### config.mk
export PLATFORM = asap7
export DESIGN_NAME = icache_refill_unit
export DESIGN_NICKNAME = d
export VERILOG_FILES = /design/src/rtl/icache_pkg.sv /design/src/rtl/icache_refill_wdog.sv /design/src/rtl/icache_refill_unit.sv
export SDC_FILE = /design/constraint.sdc
export NUM_CORES = 1
export LEC_CHECK = 0
export BUFFER_PORTS_ARGS = -buffer_cell BUFx2_ASAP7_75t_R
export CAP_MARGIN = 20
export CELL_PAD_IN_SITES_DETAIL_PLACEMENT = 0
export CELL_PAD_IN_SITES_GLOBAL_PLACEMENT = 1
export CORE_MARGIN = 1
export CORE_UTILIZATION = 30
export CORNER = TC
export CTS_CLUSTER_SIZE = 30
export DETAILED_ROUTE_END_ITERATION = 16
export GPL_TIMING_DRIVEN = 0
export HOLD_SLACK_MARGIN = 15.0
export MAX_ROUTING_LAYER = M5
export PLACE_DENSITY = 0.65
export SETUP_SLACK_MARGIN = 40.0
export SLEW_MARGIN = 20
export SYNTH_ARGS = -nofsm -noshare
export SYNTH_HDL_FRONTEND = slang
export SYNTH_SLANG_ARGS = --single-unit
### constraint.sdc
# times in ps, capacitances in fF
create_clock -name clk -period 270 [get_ports clk]
set_clock_uncertainty 5 [all_clocks]
set_input_delay 40.5 -clock clk [delete_from_list [all_inputs] [get_ports clk]]
set_output_delay 40.5 -clock clk [all_outputs]
set_load 2 [all_outputs]
### src/rtl/icache_pkg.sv
// Shared types and constants for the instruction-cache refill path.
package icache_pkg;

    localparam int LINE_ADDR_W    = 8;
    localparam int WORD_ADDR_W    = 10;
    localparam int WORDS_PER_LINE = 4;
    localparam int BEAT_W         = 2;
    localparam int WORD_W         = 32;
    localparam logic [WORD_W-1:0] RV_NOP = 32'h0000_0013;

    // Refill sequencer states
    typedef enum logic [1:0] {
        S_IDLE  = 2'd0,
        S_FETCH = 2'd1,
        S_DONE  = 2'd2,
        S_HOLD  = 2'd3
    } refill_state_e;

endpackage

### src/rtl/icache_refill_wdog.sv
// Per-beat watchdog: counts consecutive enabled cycles and flags expiry on
// the TIMEOUT_CYC-th one, so the owner can abort in that same cycle.
module icache_refill_wdog #(
    parameter int TIMEOUT_CYC = 64
) (
    input  logic clk,
    input  logic reset,
    input  logic i_clear,
    input  logic i_enable,
    output logic o_expire
);

    localparam int CW = $clog2(TIMEOUT_CYC) + 1;

    logic [CW-1:0] r_cnt;

    assign o_expire = i_enable && (r_cnt == CW'(TIMEOUT_CYC - 1));

    // Count stalled cycles; restart on clear or once expiry has been reported
    always_ff @(posedge clk) begin
        if (reset || i_clear || o_expire) begin
            r_cnt <= '0;
        end else if (i_enable) begin
            r_cnt <= r_cnt + 1'b1;
        end
    end

endmodule

### src/rtl/icache_refill_unit.sv
// I-cache line refill: fetches four 32-bit words from instruction memory,
// assembles them into one 128-bit line and handshakes completion with the
// cache controller. A stalled beat is abandoned after TIMEOUT_CYC cycles and
// the rest of the line is padded with NOPs.
module icache_refill_unit
    import icache_pkg::*;
#(
    parameter int TIMEOUT_CYC = 64
) (
    input  logic                                clk,
    input  logic                                reset,
    input  logic                                mem_req_i,
    input  logic [LINE_ADDR_W-1:0]              addr_mem_i,
    output logic                                mem_comp_o,
    output logic [WORDS_PER_LINE*WORD_W-1:0]    mem_data_o,
    output logic                                refill_err_o,
    output logic                                busy_o,
    output logic                                bus_req_o,
    output logic [WORD_ADDR_W-1:0]              bus_addr_o,
    input  logic                                bus_ack_i,
    input  logic [WORD_W-1:0]                   bus_rdata_i
);

    refill_state_e                              r_state;
    logic [LINE_ADDR_W-1:0]                     r_line;
    logic [BEAT_W-1:0]                          r_beat;
    logic [WORDS_PER_LINE-1:0][WORD_W-1:0]      r_line_buf;
    logic                                       r_bus_req;
    logic                                       r_comp;
    logic                                       r_err;

    logic w_fetch;
    logic w_wd_en;
    logic w_wd_clr;
    logic w_expire;

    // Watchdog only runs while a beat is outstanding and unanswered
    assign w_fetch  = (r_state == S_FETCH);
    assign w_wd_en  = w_fetch && !bus_ack_i;
    assign w_wd_clr = !w_fetch || bus_ack_i;

    icache_refill_wdog #(
        .TIMEOUT_CYC (TIMEOUT_CYC)
    ) u_wdog (
        .clk      (clk),
        .reset    (reset),
        .i_clear  (w_wd_clr),
        .i_enable (w_wd_en),
        .o_expire (w_expire)
    );

    assign mem_data_o   = r_line_buf;
    assign mem_comp_o   = r_comp;
    assign refill_err_o = r_err;
    assign bus_req_o    = r_bus_req;
    assign bus_addr_o   = {r_line, r_beat};
    assign busy_o       = (r_state != S_IDLE);

    // Refill sequencer with registered handshake outputs
    always_ff @(posedge clk) begin
        if (reset) begin
            r_state    <= S_IDLE;
            r_line     <= '0;
            r_beat     <= '0;
            r_line_buf <= '0;
            r_bus_req  <= 1'b0;
            r_comp     <= 1'b0;
            r_err      <= 1'b0;
        end else begin
            r_comp <= 1'b0;
            r_err  <= 1'b0;
            case (r_state)
                S_IDLE: begin
                    if (mem_req_i) begin
                        r_state   <= S_FETCH;
                        r_line    <= addr_mem_i;
                        r_beat    <= '0;
                        r_bus_req <= 1'b1;
                    end
                end
                S_FETCH: begin
                    if (bus_ack_i) begin
                        r_line_buf[r_beat] <= bus_rdata_i;
                        r_beat             <= r_beat + 2'd1;
                        if (r_beat == BEAT_W'(WORDS_PER_LINE - 1)) begin
                            r_state   <= S_DONE;
                            r_bus_req <= 1'b0;
                            r_comp    <= 1'b1;
                        end
                    end else if (w_expire) begin
                        // Abandon the line: pad the stalled beat and all later ones
                        for (int k = 0; k < WORDS_PER_LINE; k++) begin
                            if (BEAT_W'(k) >= r_beat) begin
                                r_line_buf[k] <= RV_NOP;
                            end
                        end
                        r_beat    <= '0;
                        r_state   <= S_DONE;
                        r_bus_req <= 1'b0;
                        r_comp    <= 1'b1;
                        r_err     <= 1'b1;
                    end
                end
                S_DONE: begin
                    r_state <= S_HOLD;
                end
                S_HOLD: begin
                    // Wait for the controller to drop its level request
                    if (!mem_req_i) begin
                        r_state <= S_IDLE;
                    end
                end
                default: begin
                    r_state <= S_IDLE;
                end
            endcase
        end
    end

endmodule

==> impl_results.html, run 1 <==
<table>
<tr><th>Metric</th><th>Value</th></tr>
<tr><th colspan="2">Worst hold path</th></tr>
<tr><td>Min-delay worst type</td><td>input pin to flop</td></tr>
<tr><td>Worst Hold Path Cells</td><td>5</td></tr>
<tr><th colspan="2">Timing</th></tr>
<tr><td>Setup repair after global routing missed its margin</td><td>true</td></tr>
<tr><td>Worst hold margin</td><td>21.9 ps</td></tr>
<tr><td>Final setup violation count</td><td>91</td></tr>
<tr><td>Total count of max-transition violations in the final report</td><td>0</td></tr>
<tr><td>Maximum clock frequency</td><td>3.46 GHz</td></tr>
<tr><td>Worst path setup slack after routing</td><td>-18.7 ps</td></tr>
<tr><td>Crit share post-route</td><td>107%</td></tr>
<tr><td>Crit path time final</td><td>289 ps</td></tr>
<tr><td>Tightest Pin Transition</td><td>66.1 ps</td></tr>
<tr><td>Final count of hold timing violations</td><td>0</td></tr>
<tr><td>Worst slew margin</td><td>79.3%</td></tr>
<tr><th colspan="2">Detailed routing</th></tr>
<tr><td>Avg WL per Cell</td><td>2.62 µm</td></tr>
<tr><td>Post-DR vias/cell</td><td>7.09</td></tr>
<tr><td>Residual DRC</td><td>0</td></tr>
<tr><td>DR vias</td><td>9850</td></tr>
<tr><td>Final WL</td><td>3640 µm</td></tr>
<tr><td>Count of TritonRoute iterations in the first routing pass</td><td>4</td></tr>
<tr><td>Number of antenna-violating nets in the routed design</td><td>0</td></tr>
<tr><td>Number of DRC violations after detailed-routing iteration 0</td><td>356</td></tr>
<tr><th colspan="2">Final layout</th></tr>
<tr><td>Ant diodes</td><td>0</td></tr>
<tr><td>Synth-to-layout area growth</td><td>39.3%</td></tr>
<tr><td>Final cell utilization of the core</td><td>42.7%</td></tr>
<tr><td>Number of nets in the layout</td><td>1284</td></tr>
<tr><td>Fillers</td><td>1910</td></tr>
<tr><td>Share of final-layout standard cells stronger than drive strength 1</td><td>52.6%</td></tr>
<tr><th colspan="2">Power</th></tr>
<tr><td>Cell Pwr Density</td><td>10900 mW/mm²</td></tr>
<tr><td>Peak supply drop</td><td>0.00445 V</td></tr>
<tr><td>Static leakage</td><td>172 nW</td></tr>
<tr><th colspan="2">Worst setup path</th></tr>
<tr><td>Critical Path Start Type</td><td>flop</td></tr>
<tr><td>Start-to-end type of the worst setup path</td><td>flop to flop</td></tr>
<tr><td>Worst endpoint data arrival time</td><td>361 ps</td></tr>
<tr><td>Logic depth of the worst register-to-register path</td><td>6</td></tr>
<tr><td>Top fanout value on the critical path</td><td>5</td></tr>
<tr><td>Endpoint kind of the worst setup timing path</td><td>flop</td></tr>
<tr><td>Required time worst endpoint</td><td>342 ps</td></tr>
<tr><td>Setup slack of the worst register-to-register path</td><td>-19 ps</td></tr>
<tr><th colspan="2">Yosys</th></tr>
<tr><td>Count of state elements after synthesis</td><td>150</td></tr>
<tr><td>Sequential cell area fraction in the yosys report</td><td>40.5%</td></tr>
<tr><td>Average footprint of a synthesized cell</td><td>0.124 µm²</td></tr>
<tr><td>Cell Area, Synth</td><td>108 µm²</td></tr>
<tr><td>Mapped Cells</td><td>873</td></tr>
<tr><td>Count of distinct cell types in the synthesized netlist</td><td>28</td></tr>
<tr><td>Count of synthesis-stage warnings from yosys</td><td>1</td></tr>
<tr><td>Nets in the synthesized netlist</td><td>917</td></tr>
<tr><th colspan="2">Clock network</th></tr>
<tr><td>Clock Tree Root</td><td>BUFx4</td></tr>
<tr><td>Sink count of the clock tree</td><td>150</td></tr>
<tr><td>Clock latency at the later pin of the worst-skew pair</td><td>86 ps</td></tr>
<tr><td>Clock tree from TritonCTS</td><td>done</td></tr>
<tr><td>Bufs on Longest Clock Path</td><td>2</td></tr>
<tr><td>Number of buffers added by the clock tree synthesis step</td><td>17</td></tr>
<tr><td>Clock Pin Slew Worst Setup and Hold Paths</td><td>18 ps</td></tr>
<tr><td>Number of levels the H-tree was split into</td><td>4</td></tr>
<tr><th colspan="2">Floorplanning</th></tr>
<tr><td>Count of pins on the block boundary</td><td>186</td></tr>
<tr><td>Die X-Extent</td><td>21.0 µm</td></tr>
<tr><td>Initial Utilization</td><td>30.7%</td></tr>
<tr><td>Core outline area</td><td>352 µm²</td></tr>
<tr><td>Die Footprint</td><td>440 µm²</td></tr>
<tr><td>Die Y-Extent</td><td>21.0 µm</td></tr>
<tr><td>Standard-cell rows</td><td>69</td></tr>
<tr><th colspan="2">Placement</th></tr>
<tr><td>Half-perimeter wire length of the detailed placement result</td><td>2590 µm</td></tr>
<tr><td>Port-buffer cells</td><td>183</td></tr>
<tr><td>Pre-CTS setup slack</td><td>-25.7 ps</td></tr>
<tr><td>Weighted congestion reported at the end of routability-driven placement</td><td>0.595</td></tr>
<tr><th colspan="2">Run</th></tr>
<tr><td>Number of violations of the max-capacitance limit</td><td>0</td></tr>
<tr><th colspan="2">Global route</th></tr>
<tr><td>Tot GR Track Use</td><td>12.6%</td></tr>
<tr><td>Maximum number of pins on one net before global-route repair</td><td>17</td></tr>
<tr><td>Via count of the first global-routing pass</td><td>8504</td></tr>
<tr><td>Overflow left after global routing</td><td>0</td></tr>
<tr><td>Global-route wire length before repair</td><td>5110 µm</td></tr>
<tr><th colspan="2">Run status</th></tr>
<tr><td>Result of the run</td><td>finished with violations</td></tr>
<tr><td>Violations in the final reports</td><td>negative setup slack</td></tr>
</table>
layout make-up:
class | count | area (µm²) | share of cell area, %
Buffer | 85 | 9.36 | 6.22
Clock buffer | 24 | 5.47 | 3.63
Clock inverter | 7 | 0.583 | 0.387
Inverter | 151 | 7.19 | 4.78
Multi-Input combinational cell | 488 | 51.6 | 34.3
Sequential cell | 150 | 43.7 | 29.1
Tap cell | 138 | 4.02 | 2.67
Timing Repair Buffer | 347 | 28.6 | 19.0
stage by stage:
| stage | cell area (µm²) | cells | power (mW) | TNS [ps] |
|---|---|---|---|---|
| after floorplan | 109 | 873 | 0.843 | -5.90 |
| after global placement | 127 | 1194 | 0.900 | -1556 |
| after detailed placement | 127 | 1194 | 0.900 | -1664 |
| after CTS | 145 | 1343 | 1.64 | -1051 |
| after global routing | 151 | 1390 | 1.68 | -1340 |
| final | 151 | 1390 | 1.65 | -674 |
kinds of logic after synthesis:
kind of cell / after synthesis / synth area share [%]
compound gates: 280 / 29.9
xor+xnor: 2 / 0.297
buf+inv: 236 / 12.1
flops: 150 / 40.5
simple gates: 205 / 17.2
synth_stat cells:
cell type	instances	area share (%)
DFFHQNx1	150	40
INVx1	148	6.0
AO21x1	101	8.2
AND3x1	78	6.3
BUFx2	75	5.1
OA211x2	60	6.5
AO221x1	59	8.0
OR2x2	34	2.8
AND4x1	33	3.1
AND2x2	29	2.3
OA21x2	24	2.3
AO32x1	17	1.8
NAND2x1	15	1.2
AOI221x1	9	1.7
BUFx3	8	0.65
OR3x1	7	0.57
AOI211x1	5	0.81
OR4x1	4	0.38
INVx2	3	0.16
OR5x1	3	0.32
BUFx6f	2	0.27
OAI21x1	2	0.22
XOR2x2	2	0.30
AND5x1	1	0.11
AO21x2	1	0.094
AOI21x1	1	0.11
NOR2x1	1	0.081
OA31x2	1	0.20
critical path: stages, from the launching register on:
cell and delay (ps):
DFFHQNx1 56, OR3x1 38, OR5x2 67, BUFx6f 27
BUFx4f 22, AO221x1 28, OA211x2 35
state kept, by name (all words and copies together) (netlist names):
register and cells:
r_line 8, r_state 2, u_wdog.r_cnt 7, mem_data_o 128, bus_req_o 1, refill_err_o 1, mem_comp_o 1, r_beat 2
layer usage:
| metal | routed length (µm) | vias up | global-route usage [%] |
|---|---|---|---|
| M2 | 1520 | 5324 | 22.9 |
| M6 | 0 | 0 | - |
| M4 | 286 | 126 | 2.69 |
| M5 | 110 | 0 | 2.19 |
| M3 | 1730 | 584 | 19.2 |
| M7 | 0 | - | - |
| M1 | - | 3816 | - |
power by group:
part	switching [mW]	total, mW	internal [mW]
logic	0.122	0.243	0.122
registers	0.00599	0.684	0.678
clock network	0.278	0.719	0.440
total	0.406	1.65	1.24
timing repair:
item                                    CTS  global route
endpoints found under the hold margin    74             2
resized for setup                        81            76
endpoints found under the setup margin  146           205
setup buffers                            21            42
pin swaps                                21            31
gates cloned                             11             3
hold buffers                             86             2
placed cells by master, fill, tap and decap left out, types with 24 or more instances in the layout:
cell and count:
BUFx3 81, OA21x2 24, AND4x1 29, AND2x2 28, BUFx2 291, INVx1 119
BUFx6f 52, DFFHQNx1 150, AND3x1 78, INVx2 30, OR2x2 34, AO21x1 97
OA211x2 60, AO221x1 59
worst paths after layout:
path / to / from
hold reg to reg: mem_data_o[96] / mem_data_o[96]
setup / recovery: mem_data_o[73] / u_wdog.r_cnt[2]
setup reg to reg: mem_data_o[73] / u_wdog.r_cnt[2]
hold / removal: mem_data_o[68] / bus_rdata_i[4]
Note: power is estimated with default switching activity, not from simulation.
==> inputs of run 2 (changes only) <==
- BUFFER_PORTS_ARGS: -buffer_cell BUFx2_ASAP7_75t_R -> -buffer_cell BUFx4_ASAP7_75t_R
- CORE_MARGIN: 1 -> default
- RECOVER_POWER: default -> 25
==> impl_results.html, run 2 (synthesized netlist as in run 1, its figures left out) <==
<table>
<tr><th>Metric</th><th>Value</th></tr>
<tr><th colspan="2">Detailed routing</th></tr>
<tr><td>Number of antenna-violating nets in the routed design</td><td>0 (unchanged)</td></tr>
<tr><td>Number of DRC violations after detailed-routing iteration 0</td><td>294 (-17%)</td></tr>
<tr><td>Post-DR vias/cell</td><td>7.10 (+0.21%)</td></tr>
<tr><td>Residual DRC</td><td>0 (unchanged)</td></tr>
<tr><td>Final WL</td><td>3610 µm (-0.85%)</td></tr>
<tr><td>Length of routed wiring on M2</td><td>1480 µm (-2.1%)</td></tr>
<tr><td>Count of TritonRoute iterations in the first routing pass</td><td>4 (unchanged)</td></tr>
<tr><td>DR vias</td><td>9991 (+1.4%)</td></tr>
<tr><td>Wire length on M3</td><td>1720 µm (-0.12%)</td></tr>
<tr><td>Avg WL per Cell</td><td>2.56 µm (-2.1%)</td></tr>
<tr><td>Routed length on M4</td><td>312 µm (+9.1%)</td></tr>
<tr><th colspan="2">Worst setup path</th></tr>
<tr><td>Maximum single-stage delay on the critical path</td><td>67 ps (about the same)</td></tr>
<tr><td>Worst-path cell with the longest stage delay</td><td>OR5x1</td></tr>
<tr><td>Cell type group with the largest total delay on the critical path</td><td>simple AND/OR/NAND/NOR gates</td></tr>
<tr><td>Start-to-end type of the worst setup path</td><td>flop to flop</td></tr>
<tr><td>Logic depth of the worst register-to-register path</td><td>6 (unchanged)</td></tr>
<tr><td>End of the worst register-to-register path</td><td>mem_data_o[59]</td></tr>
<tr><td>Top fanout value on the critical path</td><td>10 (+5)</td></tr>
<tr><td>Worst reg2reg startpoint</td><td>u_wdog.r_cnt[2]</td></tr>
<tr><td>Critical path buffer and inverter count</td><td>2 (unchanged)</td></tr>
<tr><td>Worst endpoint data arrival time</td><td>366 ps (+5 ps)</td></tr>
<tr><td>Required time worst endpoint</td><td>345 ps (+2 ps)</td></tr>
<tr><td>Critical Path Start Type</td><td>flop</td></tr>
<tr><td>List of cells traversed by the critical path</td><td>OR3x1, OR5x1, BUFx6f, BUFx3, AO221x1, AND3x1</td></tr>
<tr><td>Endpoint kind of the worst setup timing path</td><td>flop</td></tr>
<tr><td>Setup slack of the worst register-to-register path</td><td>-21 ps (-3 ps)</td></tr>
<tr><th colspan="2">Global route</th></tr>
<tr><td>Global-route wire length before repair</td><td>5100 µm (about the same)</td></tr>
<tr><td>Tot GR Track Use</td><td>12.5% (-0.050 points)</td></tr>
<tr><td>Overflow left after global routing</td><td>0 (unchanged)</td></tr>
<tr><td>Via count of the first global-routing pass</td><td>8603 (+1.2%)</td></tr>
<tr><td>Maximum number of pins on one net before global-route repair</td><td>17 (unchanged)</td></tr>
<tr><th colspan="2">Timing</th></tr>
<tr><td>Worst path setup slack after routing</td><td>-21.3 ps (-2.64 ps)</td></tr>
<tr><td>Crit path time final</td><td>291 ps (+2.64 ps)</td></tr>
<tr><td>Worst slew margin</td><td>78.7% (-0.64 points)</td></tr>
<tr><td>Crit share post-route</td><td>108% (+0.98 points)</td></tr>
<tr><td>Summed negative setup slack over all endpoints</td><td>-1828 ps (-1154 ps)</td></tr>
<tr><td>Setup repair after global routing missed its margin</td><td>true</td></tr>
<tr><td>Final count of hold timing violations</td><td>0 (unchanged)</td></tr>
<tr><td>Final setup violation count</td><td>121 (+33%)</td></tr>
<tr><td>Maximum clock frequency</td><td>3.43 GHz (-0.91%)</td></tr>
<tr><td>Tightest Pin Transition</td><td>68.2 ps (+2.06 ps)</td></tr>
<tr><td>Total count of max-transition violations in the final report</td><td>0 (unchanged)</td></tr>
<tr><th colspan="2">Power</th></tr>
<tr><td>Static leakage</td><td>187 nW (+9.2%)</td></tr>
<tr><td>Peak supply drop</td><td>0.00379 V (-15%)</td></tr>
<tr><td>Combinational Power Share</td><td>16.0% (+1.2 points)</td></tr>
<tr><td>Switching pwr</td><td>0.422 mW (+4.0%)</td></tr>
<tr><td>Sequential Power Share</td><td>42.8% (+1.2 points)</td></tr>
<tr><td>Proportion of total power due to net switching</td><td>26.4% (+1.8 points)</td></tr>
<tr><td>Cell Pwr Density</td><td>10200 mW/mm² (-6.7%)</td></tr>
<tr><td>P_int</td><td>1.17 mW (-5.5%)</td></tr>
<tr><td>Clock share of power</td><td>41.1% (-2.5 points)</td></tr>
<tr><th colspan="2">Final layout</th></tr>
<tr><td>Fillers</td><td>1925 (+0.79%)</td></tr>
<tr><td>Flip-flop count of the largest register after layout</td><td>128 (unchanged)</td></tr>
<tr><td>Top library cells by usage in the layout, fill and taps aside</td><td>DFFHQNx1 (150), BUFx2 (135), INVx1 (119)</td></tr>
<tr><td>Share of final-layout standard cells stronger than drive strength 1</td><td>53.2% (+0.56 points)</td></tr>
<tr><td>Number of nets in the layout</td><td>1300 (+1.2%)</td></tr>
<tr><td>Commonest non-fill, non-tap cell in the layout</td><td>DFFHQNx1</td></tr>
<tr><td>Final standard cell count with taps included and fillers excluded</td><td>1407 (+1.2%)</td></tr>
<tr><td>Final cell utilization of the core</td><td>44.4% (+1.6 points)</td></tr>
<tr><td>Synth-to-layout area growth</td><td>44.7%</td></tr>
<tr><td>Ant diodes</td><td>0 (unchanged)</td></tr>
<tr><th colspan="2">Floorplanning</th></tr>
<tr><td>Die Footprint</td><td>440 µm² (unchanged)</td></tr>
<tr><td>Standard-cell rows</td><td>69 (unchanged)</td></tr>
<tr><td>Die X-Extent</td><td>21.0 µm (unchanged)</td></tr>
<tr><td>Core outline area</td><td>352 µm² (unchanged)</td></tr>
<tr><td>Die Y-Extent</td><td>21.0 µm (unchanged)</td></tr>
<tr><td>Initial Utilization</td><td>30.7% (unchanged)</td></tr>
<tr><td>Count of pins on the block boundary</td><td>186 (unchanged)</td></tr>
<tr><th colspan="2">Placement</th></tr>
<tr><td>Port-buffer cells</td><td>183 (unchanged)</td></tr>
<tr><td>Count of placed standard cells including taps</td><td>1194 (unchanged)</td></tr>
<tr><td>Weighted congestion reported at the end of routability-driven placement</td><td>0.602 (+1.1%)</td></tr>
<tr><td>Half-perimeter wire length of the detailed placement result</td><td>2590 µm (+0.20%)</td></tr>
<tr><th colspan="2">Clock network</th></tr>
<tr><td>Clock Pin Slew Worst Setup and Hold Paths</td><td>18 ps (about the same)</td></tr>
<tr><td>Clock Tree Root</td><td>BUFx4</td></tr>
<tr><td>Number of buffers added by the clock tree synthesis step</td><td>17 (unchanged)</td></tr>
<tr><td>Clock tree from TritonCTS</td><td>done</td></tr>
<tr><td>Clock latency at the later pin of the worst-skew pair</td><td>87 ps (about the same)</td></tr>
<tr><td>Number of levels the H-tree was split into</td><td>4 (unchanged)</td></tr>
<tr><td>Bufs on Longest Clock Path</td><td>2 (unchanged)</td></tr>
<tr><td>Sink count of the clock tree</td><td>150 (unchanged)</td></tr>
<tr><th colspan="2">Run status</th></tr>
<tr><td>Result of the run</td><td>finished with violations</td></tr>
<tr><td>Violations in the final reports</td><td>negative setup slack</td></tr>
<tr><th colspan="2">Worst hold path</th></tr>
<tr><td>Start point of the worst min-delay path</td><td>mem_req_i</td></tr>
<tr><td>Min-delay worst type</td><td>input pin to flop</td></tr>
<tr><td>Worst Hold Path Cells</td><td>5 (unchanged)</td></tr>
<tr><td>Min-Delay Endpoint</td><td>r_state[1]</td></tr>
<tr><th colspan="2">Run</th></tr>
<tr><td>Number of violations of the max-capacitance limit</td><td>0 (unchanged)</td></tr>
</table>
## run 2: worst reg2reg max path, stage delays in order, from the launching register on
cell and delay [ps]:
DFFHQNx1 61, OR3x1 39, OR5x1 67, BUFx6f 32
BUFx3 27, AO221x1 35, AND3x1 17
## run 2: metrics by stage
stage	cell area, µm²	hold WS, ps	total power [mW]	worst slack (ps)
2_1_floorplan	109	50.8	0.843	-1.97
3_3_place_gp	132	53.1	0.914	-25.7
3_5_place_dp	132	53.3	0.915	-25.1
4_1_cts	148	15.0	1.59	-18.8
5_1_grt	156	15.5	1.63	-25.2
6_report	156	19.2	1.59	-21.3
## run 2: how the worst max path moves through the flow
stage	start	end	slack (ps)	depth (start not counted)
after floorplan	u_wdog.r_cnt[1]	mem_data_o[32]	-2	6
after detailed placement	u_wdog.r_cnt[1]	mem_data_o[33]	-25	6
after global placement	u_wdog.r_cnt[1]	mem_data_o[32]	-26	6
after global routing	u_wdog.r_cnt[2]	mem_data_o[33]	-25	6
after CTS	u_wdog.r_cnt[2]	mem_data_o[33]	-19	6
final	u_wdog.r_cnt[2]	mem_data_o[59]	-21	6
## run 2: repair_timing
item	in CTS	in global routing
gates cloned	5	1
gates resized for setup	91	140
hold buffers	66	8
hold endpoints to repair	74	8
pin swaps	12	16
setup buffers	35	66
endpoints found under the setup margin	187	272
## run 2: power by group through the flow
stage,combinational (mW),sequential (mW),clock [mW]
after floorplan,0.137,0.707,0
after global placement,0.207,0.707,0
after detailed placement,0.207,0.707,0
after CTS,0.244,0.684,0.662
after global routing,0.266,0.683,0.681
final,0.255,0.683,0.656
## run 2: layout make-up
type	instances	area [µm²]	area share [%]
tap	138	4.02	2.58
sequential	150	43.7	28.0
inverter	151	7.23	4.63
timing repair buffer	363	35.9	23.0
clock buffer	21	4.39	2.81
multi-input combinational	487	51.5	33.0
clock inverter	11	1.06	0.681
timing repair inverter	1	0.0875	0.0560
buffer	85	8.31	5.32
## run 2: per-layer routing
layer	up-vias	share of wire [%]	GRT usage [%]
M7	-	0	-
M2	5356	41	22.9
M6	0	0	-
M3	647	48	19.1
M4	141	8.6	2.54
M1	3847	-	-
M5	0	2.4	2.26
==> inputs of run 3 (changes only) <==
- CTS_BUF_LIST: default -> BUFx8_ASAP7_75t_R
==> impl_results.html, run 3 (synthesized netlist as in run 1, its figures left out) <==
<table>
<tr><th>Metric</th><th>Value</th></tr>
<tr><th colspan="2">Detailed routing</th></tr>
<tr><td>DR vias</td><td>9436 (-5.6%)</td></tr>
<tr><td>Avg WL per Cell</td><td>2.75 µm (+7.4%)</td></tr>
<tr><td>Number of DRC violations after detailed-routing iteration 0</td><td>303 (+3.1%)</td></tr>
<tr><td>Residual DRC</td><td>0 (unchanged)</td></tr>
<tr><td>Number of antenna-violating nets in the routed design</td><td>0 (unchanged)</td></tr>
<tr><td>Count of TritonRoute iterations in the first routing pass</td><td>4 (unchanged)</td></tr>
<tr><td>Post-DR vias/cell</td><td>7.40 (+4.2%)</td></tr>
<tr><td>Final WL</td><td>3510 µm (-2.7%)</td></tr>
<tr><th colspan="2">Worst hold path</th></tr>
<tr><td>Worst Hold Path Cells</td><td>3 (-2)</td></tr>
<tr><td>Min-delay worst type</td><td>input pin to flop</td></tr>
<tr><td>Start point of the worst min-delay path</td><td>bus_rdata_i[4]</td></tr>
<tr><td>Min-Delay Endpoint</td><td>mem_data_o[68]</td></tr>
<tr><th colspan="2">Final layout</th></tr>
<tr><td>Top library cells by usage in the layout, fill and taps aside</td><td>BUFx4 (180), DFFHQNx1 (150), INVx1 (148)</td></tr>
<tr><td>Number of nets in the layout</td><td>1168 (-10%)</td></tr>
<tr><td>Ant diodes</td><td>0 (unchanged)</td></tr>
<tr><td>Share of final-layout standard cells stronger than drive strength 1</td><td>45.8% (-7.4 points)</td></tr>
<tr><td>Synth-to-layout area growth</td><td>33.3%</td></tr>
<tr><td>Commonest non-fill, non-tap cell in the layout</td><td>BUFx4</td></tr>
<tr><td>Final cell utilization of the core</td><td>40.9% (-3.5 points)</td></tr>
<tr><td>Flip-flop count of the largest register after layout</td><td>128 (unchanged)</td></tr>
<tr><th colspan="2">Worst setup path</th></tr>
<tr><td>End of the worst register-to-register path</td><td>mem_data_o[59]</td></tr>
<tr><td>Logic depth of the worst register-to-register path</td><td>6 (unchanged)</td></tr>
<tr><td>Required time worst endpoint</td><td>324 ps (-20 ps)</td></tr>
<tr><td>Endpoint kind of the worst setup timing path</td><td>flop</td></tr>
<tr><td>Start-to-end type of the worst setup path</td><td>flop to flop</td></tr>
<tr><td>Setup slack of the worst register-to-register path</td><td>-19 ps (+2 ps)</td></tr>
<tr><td>Top fanout value on the critical path</td><td>10 (unchanged)</td></tr>
<tr><td>Critical Path Start Type</td><td>flop</td></tr>
<tr><td>Worst reg2reg startpoint</td><td>u_wdog.r_cnt[2]</td></tr>
<tr><td>Worst endpoint data arrival time</td><td>344 ps (-22 ps)</td></tr>
<tr><th colspan="2">Clock network</th></tr>
<tr><td>Clock latency at the later pin of the worst-skew pair</td><td>66 ps (-21 ps)</td></tr>
<tr><td>Number of buffers added by the clock tree synthesis step</td><td>17 (unchanged)</td></tr>
<tr><td>Clock tree from TritonCTS</td><td>done</td></tr>
<tr><td>Sink count of the clock tree</td><td>150 (unchanged)</td></tr>
<tr><td>Bufs on Longest Clock Path</td><td>2 (unchanged)</td></tr>
<tr><td>Clock Tree Root</td><td>BUFx8</td></tr>
<tr><td>Clock Pin Slew Worst Setup and Hold Paths</td><td>19 ps (about the same)</td></tr>
<tr><td>Number of levels the H-tree was split into</td><td>4 (unchanged)</td></tr>
<tr><th colspan="2">Floorplanning</th></tr>
<tr><td>Core outline area</td><td>352 µm² (unchanged)</td></tr>
<tr><td>Standard-cell rows</td><td>69 (unchanged)</td></tr>
<tr><td>Initial Utilization</td><td>30.7% (unchanged)</td></tr>
<tr><td>Die Y-Extent</td><td>21.0 µm (unchanged)</td></tr>
<tr><td>Die Footprint</td><td>440 µm² (unchanged)</td></tr>
<tr><td>Die X-Extent</td><td>21.0 µm (unchanged)</td></tr>
<tr><td>Count of pins on the block boundary</td><td>186 (unchanged)</td></tr>
<tr><th colspan="2">Power</th></tr>
<tr><td>Post-layout power</td><td>1.44 mW (-9.6%)</td></tr>
<tr><td>Switching pwr</td><td>0.406 mW (-3.7%)</td></tr>
<tr><td>Sequential Power Share</td><td>47.4% (+4.6 points)</td></tr>
<tr><td>Cell Pwr Density</td><td>10000 mW/mm² (-1.9%)</td></tr>
<tr><td>Proportion of total power due to net switching</td><td>28.2% (+1.7 points)</td></tr>
<tr><td>P_int</td><td>1.04 mW (-12%)</td></tr>
<tr><td>Static leakage</td><td>165 nW (-12%)</td></tr>
<tr><td>Peak supply drop</td><td>0.00352 V (-7.2%)</td></tr>
<tr><td>Combinational Power Share</td><td>16.3% (+0.3 points)</td></tr>
<tr><td>Clock share of power</td><td>36.3% (-4.8 points)</td></tr>
<tr><th colspan="2">Timing</th></tr>
<tr><td>Crit path time final</td><td>289 ps (-2.01 ps)</td></tr>
<tr><td>Crit share post-route</td><td>107% (-0.74 points)</td></tr>
<tr><td>Tightest Pin Transition</td><td>68.4 ps (+0.271 ps)</td></tr>
<tr><td>Maximum clock frequency</td><td>3.46 GHz (+0.69%)</td></tr>
<tr><td>Total count of max-transition violations in the final report</td><td>0 (unchanged)</td></tr>
<tr><td>Worst path setup slack after routing</td><td>-19.3 ps (+2.01 ps)</td></tr>
<tr><td>Worst slew margin</td><td>78.6% (-0.085 points)</td></tr>
<tr><td>Setup repair after global routing missed its margin</td><td>true</td></tr>
<tr><td>Final setup violation count</td><td>111 (-8.3%)</td></tr>
<tr><td>Final count of hold timing violations</td><td>0 (unchanged)</td></tr>
<tr><td>Summed negative setup slack over all endpoints</td><td>-1399 ps (+428 ps)</td></tr>
<tr><th colspan="2">Global route</th></tr>
<tr><td>Via count of the first global-routing pass</td><td>8245 (-4.2%)</td></tr>
<tr><td>Overflow left after global routing</td><td>0 (unchanged)</td></tr>
<tr><td>Tot GR Track Use</td><td>12.2% (-0.32 points)</td></tr>
<tr><td>Maximum number of pins on one net before global-route repair</td><td>17 (unchanged)</td></tr>
<tr><td>Global-route wire length before repair</td><td>4960 µm (-2.8%)</td></tr>
<tr><th colspan="2">Placement</th></tr>
<tr><td>Half-perimeter wire length of the detailed placement result</td><td>2590 µm (unchanged)</td></tr>
<tr><td>Weighted congestion reported at the end of routability-driven placement</td><td>0.602 (unchanged)</td></tr>
<tr><td>Port-buffer cells</td><td>183 (unchanged)</td></tr>
<tr><th colspan="2">Run status</th></tr>
<tr><td>Violations in the final reports</td><td>negative setup slack</td></tr>
<tr><td>Result of the run</td><td>finished with violations</td></tr>
<tr><th colspan="2">Run</th></tr>
<tr><td>Number of violations of the max-capacitance limit</td><td>0 (unchanged)</td></tr>
</table>
## run 3: routing by layer
| layer | GRT usage [%] | vias to the layer above | routed length, µm |
|---|---|---|---|
| M7 | - | - | 0 |
| M6 | - | 0 | 0 |
| M5 | 2.53 | 0 | 128 |
| M4 | 2.67 | 146 | 282 |
| M3 | 18.2 | 585 | 1620 |
| M2 | 22.4 | 5120 | 1480 |
| M1 | - | 3585 | - |
## run 3: layout make-up
type | instances | area, µm²
tap | 138 | 4.02
clock buffer | 17 | 2.97
inverter | 151 | 6.87
clock inverter | 15 | 1.33
multi-input combinational | 488 | 52.1
fill | 1871 | 208
sequential | 150 | 43.7
buffer | 85 | 8.79
timing repair inverter | 1 | 0.0875
timing repair buffer | 230 | 24.1
## run 3: worst max-delay path, stage by stage, from the launching register on
cell      delay, ps
DFFHQNx1         62
OR3x1            38
OR5x1            67
BUFx6f           32
BUFx3            26
AO221x1          33
AND3x1           17
## run 3: metrics by stage
stage          setup WS (ps)  std cells  hold slack (ps)  cell area, µm²
2_1_floorplan          -1.97        873             50.8             109
3_3_place_gp           -25.7       1194             53.1             132
3_5_place_dp           -25.1       1194             53.3             132
4_1_cts                -18.1       1262             15.4             142
5_1_grt                -23.9       1275             15.8             144
6_report               -19.3       1275             15.2             144
## run 3: worst max path at each step
stage,start,endpoint,slack [ps]
3_5_place_dp,u_wdog.r_cnt[1],mem_data_o[33],-25
6_report,u_wdog.r_cnt[2],mem_data_o[59],-19
5_1_grt,u_wdog.r_cnt[2],mem_data_o[33],-24
2_1_floorplan,u_wdog.r_cnt[1],mem_data_o[32],-2
3_3_place_gp,u_wdog.r_cnt[1],mem_data_o[32],-26
4_1_cts,u_wdog.r_cnt[2],mem_data_o[33],-18
## run 3: what timing repair did
item,CTS,global route
pin swaps,11,19
resized for setup,59,32
hold buffers,11,1
setup buffers,20,8
hold endpoints to repair,13,1
cloned,5,4
setup endpoints to repair,145,152
## run 3: power groups by stage
stage,Combinational (mW),Sequential [mW],Clock [mW]
floorplan,0.137,0.707,0
global placement,0.207,0.707,0
detailed placement,0.207,0.707,0
CTS,0.226,0.683,0.530
global route,0.245,0.683,0.549
finish,0.235,0.683,0.524
